File: config.mk
export PLATFORM = asap7
export DESIGN_NAME = regfile_dump_ctrl
export DESIGN_NICKNAME = d
export VERILOG_FILES = /design/src/rtl/regfile_dbg_pkg.sv /design/src/rtl/word_serializer.sv /design/src/rtl/regfile_dump_ctrl.sv
export SDC_FILE = /design/constraint.sdc
export NUM_CORES = 1
export LEC_CHECK = 0
export ABC_AREA = 1
export BUFFER_PORTS_ARGS = -buffer_cell BUFx2_ASAP7_75t_R
export CAP_MARGIN = 20
export CORE_UTILIZATION = 58
export CORNER = BC
export DETAILED_ROUTE_END_ITERATION = 16
export PLACE_DENSITY = 0.87
export SETUP_SLACK_MARGIN = 2.0
export SLEW_MARGIN = 25
export SYNTH_ARGS = -nofsm -noshare
export SYNTH_HDL_FRONTEND = slang
export SYNTH_HIERARCHICAL = 1
export SYNTH_MINIMUM_KEEP_SIZE = 0
export SYNTH_SLANG_ARGS = --single-unit
File: constraint.sdc
# times in ps, capacitances in fF
create_clock -name clk -period 240 [get_ports clk]
set_input_delay 36 -clock clk [delete_from_list [all_inputs] [get_ports clk]]
set_output_delay 36 -clock clk [all_outputs]
set_load 10 [all_outputs]
File: src/rtl/regfile_dbg_pkg.sv
// Shared types and sizes for the register-file dump controller.
package regfile_dbg_pkg;

    localparam int unsigned NUM_REGS_DEFAULT = 32;
    localparam int unsigned BYTES_PER_WORD   = 4;
    localparam int unsigned BYTE_W           = 8;
    localparam int unsigned WORD_W           = BYTES_PER_WORD * BYTE_W;
    localparam int unsigned BYTE_CNT_W       = $clog2(BYTES_PER_WORD);

    typedef enum logic [2:0] {
        IDLE       = 3'd0,
        WAIT_STALL = 3'd1,
        LOAD       = 3'd2,
        SEND       = 3'd3,
        SEND_CSUM  = 3'd4,
        DONE       = 3'd5
    } dump_state_e;

endpackage

File: src/rtl/word_serializer.sv
// Splits one 32-bit word into little-endian bytes and keeps the running XOR checksum.
module word_serializer
    import regfile_dbg_pkg::*;
(
    input  logic              clk,
    input  logic              rst_n,
    input  logic              clr,
    input  logic              load,
    input  logic [WORD_W-1:0] load_data,
    input  logic              byte_xfer,
    input  logic              last_word,
    input  logic              csum_xfer,
    output logic [BYTE_W-1:0] tx_data,
    output logic              last_byte_c
);

    logic [WORD_W-1:0]     shift;
    logic [BYTE_CNT_W-1:0] byte_cnt;
    logic [BYTE_W-1:0]     checksum;

    // Fourth byte of the current word is the one on the bus.
    assign last_byte_c = (byte_cnt == BYTE_CNT_W'(BYTES_PER_WORD - 1));

    // Shift/count/checksum; tx_data always holds the byte being offered next.
    always_ff @(posedge clk or negedge rst_n) begin
        if (!rst_n) begin
            shift    <= '0;
            byte_cnt <= '0;
            checksum <= '0;
            tx_data  <= '0;
        end else if (clr) begin
            checksum <= '0;
            tx_data  <= '0;
        end else if (load) begin
            shift    <= load_data;
            byte_cnt <= '0;
            tx_data  <= load_data[BYTE_W-1:0];
        end else if (byte_xfer) begin
            shift    <= shift >> BYTE_W;
            byte_cnt <= byte_cnt + BYTE_CNT_W'(1);
            checksum <= checksum ^ tx_data;
            if (!last_byte_c) begin
                tx_data <= shift[2*BYTE_W-1:BYTE_W];
            end else if (last_word) begin
                // Present the final checksum, including the byte leaving now.
                tx_data <= checksum ^ tx_data;
            end else begin
                tx_data <= '0;
            end
        end else if (csum_xfer) begin
            tx_data <= '0;
        end
    end

endmodule

File: src/rtl/regfile_dump_ctrl.sv
// Freezes the pipeline, streams every register as bytes plus an XOR checksum, then releases.
module regfile_dump_ctrl
    import regfile_dbg_pkg::*;
#(
    parameter int unsigned NUM_REGS = NUM_REGS_DEFAULT,
    parameter int unsigned ADDR_W   = 5
) (
    input  logic              clk,
    input  logic              reset,
    input  logic              dump_start,
    input  logic [ADDR_W-1:0] pipe_read_addr1,
    output logic [ADDR_W-1:0] rf_read_addr1,
    input  logic [WORD_W-1:0] rf_read_data1,
    output logic              stall_req,
    input  logic              stall_ack,
    output logic [BYTE_W-1:0] tx_data,
    output logic              tx_valid,
    input  logic              tx_ready,
    output logic              busy,
    output logic              done
);

    dump_state_e       state, state_nxt;
    logic [ADDR_W-1:0] reg_idx, reg_idx_nxt;
    logic              busy_nxt, done_nxt, tx_valid_nxt;
    logic              last_reg;
    logic              last_byte_c;
    logic              byte_xfer;
    logic              csum_xfer;

    assign last_reg  = (reg_idx == ADDR_W'(NUM_REGS - 1));
    assign byte_xfer = (state == SEND) && tx_ready;
    assign csum_xfer = (state == SEND_CSUM) && tx_ready;

    // Pipeline owns the read port only while idle.
    assign rf_read_addr1 = (state == IDLE) ? pipe_read_addr1 : reg_idx;

    // Next state, register index and next values of the registered outputs.
    always_comb begin
        state_nxt    = state;
        reg_idx_nxt  = reg_idx;
        case (state)
            IDLE: begin
                reg_idx_nxt = '0;
                if (dump_start) state_nxt = WAIT_STALL;
            end
            WAIT_STALL: begin
                reg_idx_nxt = '0;
                if (stall_ack) state_nxt = LOAD;
            end
            LOAD: state_nxt = SEND;
            SEND: begin
                if (byte_xfer && last_byte_c) begin
                    if (last_reg) begin
                        state_nxt = SEND_CSUM;
                    end else begin
                        reg_idx_nxt = reg_idx + ADDR_W'(1);
                        state_nxt   = LOAD;
                    end
                end
            end
            SEND_CSUM: begin
                if (csum_xfer) state_nxt = DONE;
            end
            DONE: begin
                reg_idx_nxt = '0;
                state_nxt   = IDLE;
            end
            default: begin
                reg_idx_nxt = '0;
                state_nxt   = IDLE;
            end
        endcase
        busy_nxt     = (state_nxt != IDLE);
        done_nxt     = (state_nxt == DONE);
        tx_valid_nxt = (state_nxt == SEND) || (state_nxt == SEND_CSUM);
    end

    // State register; outputs are flopped from the next-state decode.
    always_ff @(posedge clk or negedge reset) begin
        if (!reset) begin
            state     <= IDLE;
            reg_idx   <= '0;
            busy      <= 1'b0;
            stall_req <= 1'b0;
            done      <= 1'b0;
            tx_valid  <= 1'b0;
        end else begin
            state     <= state_nxt;
            reg_idx   <= reg_idx_nxt;
            busy      <= busy_nxt;
            stall_req <= busy_nxt;
            done      <= done_nxt;
            tx_valid  <= tx_valid_nxt;
        end
    end

    word_serializer u_word_serializer (
        .clk         (clk),
        .rst_n       (reset),
        .clr         (state == WAIT_STALL),
        .load        (state == LOAD),
        .load_data   (rf_read_data1),
        .byte_xfer   (byte_xfer),
        .last_word   (last_reg),
        .csum_xfer   (csum_xfer),
        .tx_data     (tx_data),
        .last_byte_c (last_byte_c)
    );

endmodule
==> reports/results.txt, run 1 <==
Status - finished, final reports clean
CTS tree - built
Netlist area before placement - 49.3 µm²
Initial DRT Pass Iterations - 3
WP buf/inv - 3
Worst Hold Class - in -> reg
Total core area - 81.8 µm²
Synth cell types - 30
Share of cells above drive strength 1 - 28.9%
Vias per inst - 6.05
Crit path max fanout - 42
Syn_area_per_cell - 0.138 µm²
Crit path from - state[2]
Setup crit end - u_word_serializer/shift[21]
Clock tree root buffer cell - BUFx2
Post-layout nets - 519
Post-DP HPWL - 625 µm
P&R area growth vs syn - 18.4%
Clock Tree Buf Depth - 2
R2r startpoint - state[2]
CP Class - reg -> reg
CP cell instances - NAND2x2, BUFx3, NOR2x2, INVx8, AO21x1, BUFx10, NAND2x1, OA21x2
Arr. time, crit path - 262 ps
Seq/Total Area, Yosys - 40.7%
Starting Density - 60.3%
Reg-to-reg endpoint - u_word_serializer/shift[21]
Routability cong. - 0.564
CTS clock-pin slew for the worst setup and hold paths - 37 ps
Layout Skew - 4.41 ps
Critical Path Start Type - flop
Slew headroom - 47.6%
Fill cells - 417
Finish-stage setup viols - 0
Die width - 11.2 µm
Top Ports - 59
R2r worst-path depth - 8
Post-route ant nets - 0
IO Port Bufs - 58
First-pass GRT wire length - 1390 µm
Final non-filler cell total - 544
Drt total wl - 834 µm
Die height - 11.2 µm
Reg2reg setup slack - 9 ps
WL M2 - 303 µm
Htree depth - 2
Diodes inserted - 0
Die footprint - 126 µm²
Fin crit share - 96.3%
Leak pwr - 0.0281 µW
Setup TNS - 0 ps
CTS Sinks - 53
Dpl cells - 524
Iteration-0 DRC Markers - 68
Yosys warning count - 33
Fin. max-slew vios - 0
Crit. End Element - flop
Pwr dens - 39,900 nW/µm²
Hold Fails Final Rpt - 0
Async SR Flop Fraction - 100%
Delay-heaviest family, CP - buffers and inverters
Hold path depth - 2
Vias in the first global route - 3,164
Via Count - 3,290
Crit path time final - 231 ps
Clk Latency, worst-skew pair - 43 ps
CP max stage cell - DFFASRHQNx1
Routed len/inst - 1.53 µm
Levels on crit path - 8
M4 routed WL - 84 µm
WL M3 - 415 µm
Prevailing post-synth register cell - DFFASRHQNx1
Total gr overflow - 0
Critical path required time - 271 ps
Clock buffer count from CTS - 5
Fmax - 4.33 GHz
Slowest cell delay on critical path - 58 ps
Flop and latch count out of synthesis - 53
Slew @ Worst Pin - 168 ps
Row cnt - 33
Max-Cap Viols - 0
VDD IR-drop max - 11,400 µV
Residual DRC count - 0
Largest net degree at the start of global routing - 54
Gr usage total - 8.45%
RSZ-0062 raised after global routing - false
Syn Inst Count - 357
==> logic make-up (layout without fill, tap and decap cells) <==
group           after synthesis  after routing  synth area share, %
compound gates               97             97                 21.4
xor+xnor                      9              9                 2.93
buf+inv                      73            142                 9.55
flops                        53             53                 40.7
other cells                   2             53                0.177
simple gates                123            124                 25.2
==> synth_stat cells (7+ instances only) <==
library cell / instances / area share (%)
DFFASRHQNx1: 53 / 41
INVx1: 51 / 4.5
NAND2x1: 47 / 8.3
NOR2x1: 45 / 8.0
OAI21x1: 33 / 7.8
AO21x1: 31 / 5.5
OA21x2: 12 / 2.5
AOI21x1: 11 / 2.6
AO22x2: 9 / 2.7
AND3x1: 8 / 1.4
XNOR2x2: 8 / 2.6
BUFx2: 7 / 1.0
==> flip-flops by register name, summed over array words and instances (netlist names) <==
name,count
reg_idx,5
u_word_serializer/shift,24
state,3
u_word_serializer/byte_cnt,2
busy,1
done,1
u_word_serializer/tx_data,8
u_word_serializer/checksum,8
tx_valid,1
==> metrics by stage <==
| step | area, µm² | power (µW) | setup slack, ps | hold slack (ps) | utilization (%) |
|---|---|---|---|---|---|
| 2_1_floorplan | 51.5 | 2050 | 23.2 | 19.1 | - |
| 3_5_place_dp | 56.5 | 2130 | 10.3 | 48.2 | 69.0 |
| 3_3_place_gp | 56.5 | 2110 | 14.5 | 48.2 | 69.0 |
| 4_1_cts | 57.6 | 2310 | 2.18 | 1.14 | 70.4 |
| 6_report | 58.4 | 2330 | 8.81 | 2.95 | 71.4 |
| 5_1_grt | 58.4 | 2410 | 1.89 | 0.420 | 71.4 |
==> power by group <==
part / switching (µW) / internal (µW) / total (µW)
registers: 100 / 528 / 628
logic: 941 / 589 / 1530
clock network: 109 / 62.3 / 171
total: 1150 / 1180 / 2330
==> layer usage <==
metal,up-vias,GRT usage (%),part of all wire [%]
M1,1309,-,-
M2,1771,18.4,36
M3,173,17.5,50
M4,37,2.71,10
M5,0,2.68,3.6
M6,0,0,0
M7,-,0,0
==> area by class of cell <==
type / count / area (µm²) / area share (%)
clock buffer: 6 / 0.598 / 1.02
tap: 66 / 1.92 / 3.30
sequential: 53 / 20.1 / 34.4
inverter: 57 / 2.74 / 4.69
multi-input combinational: 230 / 24.7 / 42.3
timing repair buffer: 77 / 5.90 / 10.1
tie: 53 / 2.32 / 3.97
clock inverter: 2 / 0.146 / 0.250
==> timing repair <==
item / 4_1_cts / 5_1_grt
setup buffers: 3 / 1
gates cloned: 0 / 1
endpoints found under the hold margin: 0 / 7
setup endpoints to repair: 5 / 34
hold buffers: 0 / 7
resized for setup: 3 / 4
pin swaps: 1 / 2
==> worst min path at each step <==
stage | start | to | slack [ps]
after floorplan | reset | busy | 19
after global placement | u_word_serializer/shift[16] | u_word_serializer/shift[16] | 48
after detailed placement | u_word_serializer/shift[23] | u_word_serializer/shift[23] | 48
after CTS | rf_read_data1[29] | u_word_serializer/shift[29] | 1
after global routing | rf_read_data1[25] | u_word_serializer/shift[25] | 0.4
final | rf_read_data1[25] | u_word_serializer/shift[25] | 3
==> cells in the final DEF, fill, tap and decap left out, types with 8 or more instances in the layout <==
cell type	synthesis	final
BUFx2	7	70
DFFASRHQNx1	53	53
TIEHIx1	2	53
INVx1	51	50
NAND2x1	47	46
NOR2x1	45	44
OAI21x1	33	33
AO21x1	31	31
OA21x2	12	12
AOI21x1	11	11
BUFx3	1	11
AO22x2	9	9
AND3x1	8	8
XNOR2x2	8	8
Power figures use the tool's default switching activity.
==> inputs of run 2 (changes only) <==
--- a/config.mk
+++ b/config.mk
@@ -8,10 +8,10 @@
 export ABC_AREA = 1
 export BUFFER_PORTS_ARGS = -buffer_cell BUFx2_ASAP7_75t_R
 export CAP_MARGIN = 20
-export CORE_UTILIZATION = 58
+export CORE_UTILIZATION = 62
 export CORNER = BC
 export DETAILED_ROUTE_END_ITERATION = 16
-export PLACE_DENSITY = 0.87
+export PLACE_DENSITY = 0.92
 export SETUP_SLACK_MARGIN = 2.0
 export SLEW_MARGIN = 25
 export SYNTH_ARGS = -nofsm -noshare
==> constraint.sdc (replaced) <==
# times in ps, capacitances in fF
create_clock -name clk -period 280 [get_ports clk]
set_input_delay 42 -clock clk [delete_from_list [all_inputs] [get_ports clk]]
set_output_delay 42 -clock clk [all_outputs]
set_load 10 [all_outputs]
==> reports/results.txt, run 2 (synthesis gave the netlist of run 1 again) <==
Most common cell after layout, fill and taps aside - BUFx2
Iteration-0 DRC Markers - 89
Pwr dens - 34,200 nW/µm²
Hold path depth - 2
Fin crit share - 96.6%
Fin Hold WS - 9.30 ps
CTS tree - built
CTS Sinks - 53
Crit path max fanout - 11
Clock tree root buffer cell - BUFx2
Largest net degree at the start of global routing - 54
Critical Path Start Type - flop
Post-route ant nets - 0
Total power - 1950 µW
Share of cells above drive strength 1 - 26.3%
IO Port Bufs - 58
Status - finished, final reports clean
Post-DP HPWL - 609 µm
Reg area - 20.1 µm²
Drt total wl - 791 µm
Hold Fails Final Rpt - 0
Crit path time final - 271 ps
CP Class - reg -> out
Leak pwr - 0.0271 µW
Routed len/inst - 1.50 µm
VDD IR-drop max - 9270 µV
Footprint of the multi-input gates - 24.5 µm²
Slew headroom - 39.9%
Residual DRC count - 0
Top flop regs - u_word_serializer/shift x24, u_word_serializer/checksum x8, u_word_serializer/tx_data x8
Post-layout nets - 507
Arr. time, crit path - 229 ps
Gr usage total - 8.63%
Register bank with the most flops - u_word_serializer/shift
Clock buffer count from CTS - 5
Fmax - 3.70 GHz
First-pass GRT wire length - 1360 µm
Die footprint - 119 µm²
Max-Cap Viols - 0
Top Ports - 59
Vias in the first global route - 3,147
Diodes inserted - 0
RSZ-0062 raised after global routing - false
Post-Layout Inst Area - 57.1 µm²
Critical path required time - 238 ps
Initial DRT Pass Iterations - 3
Worst Hold Class - in -> reg
Post-DP Area - 56.1 µm²
Die width - 10.9 µm
Total gr overflow - 0
Crit. End Element - output port
P&R area growth vs syn - 15.7%
Fin. max-slew vios - 0
Htree depth - 2
Starting Density - 64.4%
Finish-stage setup viols - 0
CTS clock-pin slew for the worst setup and hold paths - 33 ps
Via Count - 3,239
Commonest cells after routing, fill and taps aside - 63 x BUFx2, 53 x DFFASRHQNx1, 53 x TIEHIx1
Slew @ Worst Pin - 192 ps
Layout Skew - 5.12 ps
R2r worst-path depth - 7
Setup TNS - 0 ps
Clock Tree Buf Depth - 2
Total core area - 76.5 µm²
Max reg flops - 24
Fill cells - 380
Vias per inst - 6.13
Routability cong. - 0.540
CTS Hold Bufs - 0
Die height - 10.9 µm
Row cnt - 32
Clk Latency, worst-skew pair - 42 ps
## run 2: cell types whose count changed in the layout (fill, tap and decap cells not counted), sizes merged
cell  previous run  this run
NOR2            51        50
BUF             83        72
INV             59        57
## run 2: critical path, stage by stage (launching register included)
cell and delay, ps:
DFFASRHQNx1 65, NAND2x1 36, NOR2x2 28, NOR2x1 13, AO21x1 14, BUFx2 26
## run 2: where the power goes
part	switching, µW	total (µW)	leakage, µW	internal (µW)
Sequential	86.0	539	0.00601	453
Combinational	793	1280	0.0206	486
Clock	85.2	134	0.000446	48.9
Total	964	1950	0.0271	988
## run 2: cell type report
cell class | count | area share (%)
well taps | 64 | 3.27
clock buffers | 6 | 1.05
inverters | 57 | 4.75
multi-input cells | 229 | 42.9
flip-flops and latches | 53 | 35.2
tie cells | 53 | 4.06
repair buffers | 66 | 8.74
## run 2: what timing repair did
action,4_1_cts,5_1_grt
endpoints found under the setup margin,5,11
resized for setup,1,0
hold endpoints to repair,0,0
setup buffers,0,3
## run 2: path summary, 6_finish.rpt
| check | slack (ps) | from | to |
|---|---|---|---|
| max | 9 | state[0] | rf_read_addr1[1] |
| min | 9 | rf_read_data1[24] | u_word_serializer/shift[24] |
| max reg2reg | 14 | state[0] | u_word_serializer/byte_cnt[1] |
| min reg2reg | 49 | u_word_serializer/shift[17] | u_word_serializer/shift[17] |
| max in group asynchronous | 210 | reset | reg_idx[4] |
| min in group asynchronous | 21 | reset | state[0] |
## run 2: through the flow
stage / util, % / setup WS (ps) / std cells
floorplan: - / 62.8 / 408
global placement: 73.4 / 22.4 / 519
global route: 74.6 / 1.17 / 528
detailed placement: 73.4 / 17.5 / 519
CTS: 74.2 / 3.19 / 525
finish: 74.6 / 9.46 / 528
## run 2: per-layer routing
| layer | GRT usage [%] | up-vias | routed length [µm] |
|---|---|---|---|
| M5 | 3.54 | 0 | 41 |
| M2 | 19.5 | 1730 | 283 |
| M1 | - | 1282 | - |
| M3 | 16.7 | 194 | 383 |
| M6 | 0 | 0 | 0 |
| M7 | 0 | - | 0 |
| M4 | 2.74 | 33 | 83 |
==> inputs of run 3 (changes only) <==
--- a/config.mk
+++ b/config.mk
@@ -8,10 +8,10 @@
 export ABC_AREA = 1
 export BUFFER_PORTS_ARGS = -buffer_cell BUFx2_ASAP7_75t_R
 export CAP_MARGIN = 20
-export CORE_UTILIZATION = 62
+export CORE_UTILIZATION = 58
 export CORNER = BC
 export DETAILED_ROUTE_END_ITERATION = 16
-export PLACE_DENSITY = 0.92
+export PLACE_DENSITY = 0.87
 export SETUP_SLACK_MARGIN = 2.0
 export SLEW_MARGIN = 25
 export SYNTH_ARGS = -nofsm -noshare
==> constraint.sdc (replaced) <==
# times in ps, capacitances in fF
create_clock -name clk -period 300 [get_ports clk]
set_input_delay 45 -clock clk [delete_from_list [all_inputs] [get_ports clk]]
set_output_delay 45 -clock clk [all_outputs]
set_load 10 [all_outputs]
==> reports/results.txt, run 3 (synthesis gave the netlist of run 1 again) <==
Max-Cap Viols - 0
Via Count - 3,145
Leak pwr - 0.0269 µW
Clock Tree Buf Depth - 2
Clock tree root buffer cell - BUFx2
Fin crit share - 93.2%
Top flop regs - u_word_serializer/shift x24, u_word_serializer/checksum x8, u_word_serializer/tx_data x8
Die footprint - 126 µm²
Reg2reg setup slack - 20 ps
Post-Layout Inst Area - 57.0 µm²
Die height - 11.2 µm
WL M3 - 399 µm
Layout Skew - 5.97 ps
CTS clock-pin slew for the worst setup and hold paths - 38 ps
Post-layout nets - 505
M4 routed WL - 63 µm
Worst Hold Class - in -> reg
Starting Density - 60.3%
VDD IR-drop max - 7680 µV
Dpl cells - 521
First-pass GRT wire length - 1390 µm
WL M2 - 306 µm
Top Metal Used - M5
Top Ports - 59
Vias per inst - 5.93
Hold path depth - 2
Critical Path Start Type - flop
Most common cell after layout, fill and taps aside - BUFx2
Row cnt - 33
Initial DRT Pass Iterations - 4
Final non-filler cell total - 530
IO Port Bufs - 58
Critical path required time - 332 ps
P&R area growth vs syn - 15.6%
Endpoint, Worst Hold - u_word_serializer/shift[31]
Crit. End Element - flop
Diodes inserted - 0
Total core area - 81.8 µm²
Finish-stage setup viols - 0
Max reg flops - 24
Post-DP HPWL - 625 µm
Crit path max fanout - 19
Post-route ant nets - 0
Commonest cells after routing, fill and taps aside - 63 x BUFx2, 53 x DFFASRHQNx1, 53 x TIEHIx1
Drt total wl - 804 µm
Clock buffer count from CTS - 5
Largest net degree at the start of global routing - 54
R2r startpoint - state[0]
Setup TNS - 0 ps
Hold Fails Final Rpt - 0
Total gr overflow - 0
Gr usage total - 8.39%
Pwr dens - 32,000 nW/µm²
Register bank with the most flops - u_word_serializer/shift
Fmax - 3.58 GHz
Reg-to-reg endpoint - u_word_serializer/tx_data[6]
RSZ-0062 raised after global routing - false
Routability cong. - 0.580
R2r worst-path depth - 7
Iteration-0 DRC Markers - 53
HP Start - rf_read_data1[31]
Vias in the first global route - 3,186
Arr. time, crit path - 311 ps
Die width - 11.2 µm
Share of cells above drive strength 1 - 26.3%
Slew @ Worst Pin - 173 ps
Fin. max-slew vios - 0
Status - finished, final reports clean
Residual DRC count - 0
Routed len/inst - 1.52 µm
CP Class - reg -> reg
Crit path time final - 280 ps
CTS tree - built
CTS Sinks - 53
Slew headroom - 46.0%
Clk Latency, worst-skew pair - 45 ps
Htree depth - 2
Post-DP Area - 56.2 µm²
## run 3: metal layers
layer	GRT usage, %	vias up
M3	17.2	128
M1	-	1279
M6	0	0
M4	2.32	36
M5	2.61	0
M2	18.8	1702
M7	0	-
## run 3: timing repair
action,4_1_cts,5_1_grt
gates resized for setup,0,1
hold buffers,0,0
setup buffers,0,1
endpoints found under the setup margin,0,8
## run 3: through the flow
stage | hold slack [ps] | power [µW] | util [%] | setup WS [ps]
floorplan | 28.1 | 1640 | - | 79.8
global placement | 48.2 | 1680 | 68.7 | 32.5
detailed placement | 48.1 | 1700 | 68.7 | 25.1
CTS | 8.22 | 1830 | 69.5 | 5.31
global route | 5.55 | 1890 | 69.7 | 3.98
finish | 9.37 | 1820 | 69.7 | 20.5
## run 3: power breakdown
group	internal, µW	switching [µW]
Clock	32.1	94.5
Sequential	423	80.1
Combinational	452	741
## run 3: critical path, stage by stage, from the launching register on
cell and delay (ps):
DFFASRHQNx1 66, NAND2x1 36, NOR2x2 38, INVx8 21, NAND3x1 39, INVx2 36, AOI21x1 14, NAND2x1 10
## run 3: area by class of cell
| type | instances | area (µm²) |
|---|---|---|
| sequential | 53 | 20.1 |
| fill | 427 | 24.8 |
| tie | 53 | 2.32 |
| inverter | 57 | 2.71 |
| clock inverter | 3 | 0.292 |
| clock buffer | 5 | 0.365 |
| multi-input combinational | 229 | 24.5 |
| timing repair buffer | 64 | 4.81 |
| tap | 66 | 1.92 |
## run 3: how the worst max path moves through the flow
stage / startpoint / to / slack (ps) / depth (start not counted)
after CTS: state[2] / rf_read_addr1[0] / 5 / 5
after global placement: state[2] / u_word_serializer/tx_data[6] / 33 / 7
after detailed placement: state[2] / u_word_serializer/tx_data[6] / 25 / 7
final: state[0] / u_word_serializer/tx_data[6] / 20 / 7
after floorplan: state[0] / rf_read_addr1[0] / 80 / 5
after global routing: state[0] / u_word_serializer/tx_data[2] / 4 / 7
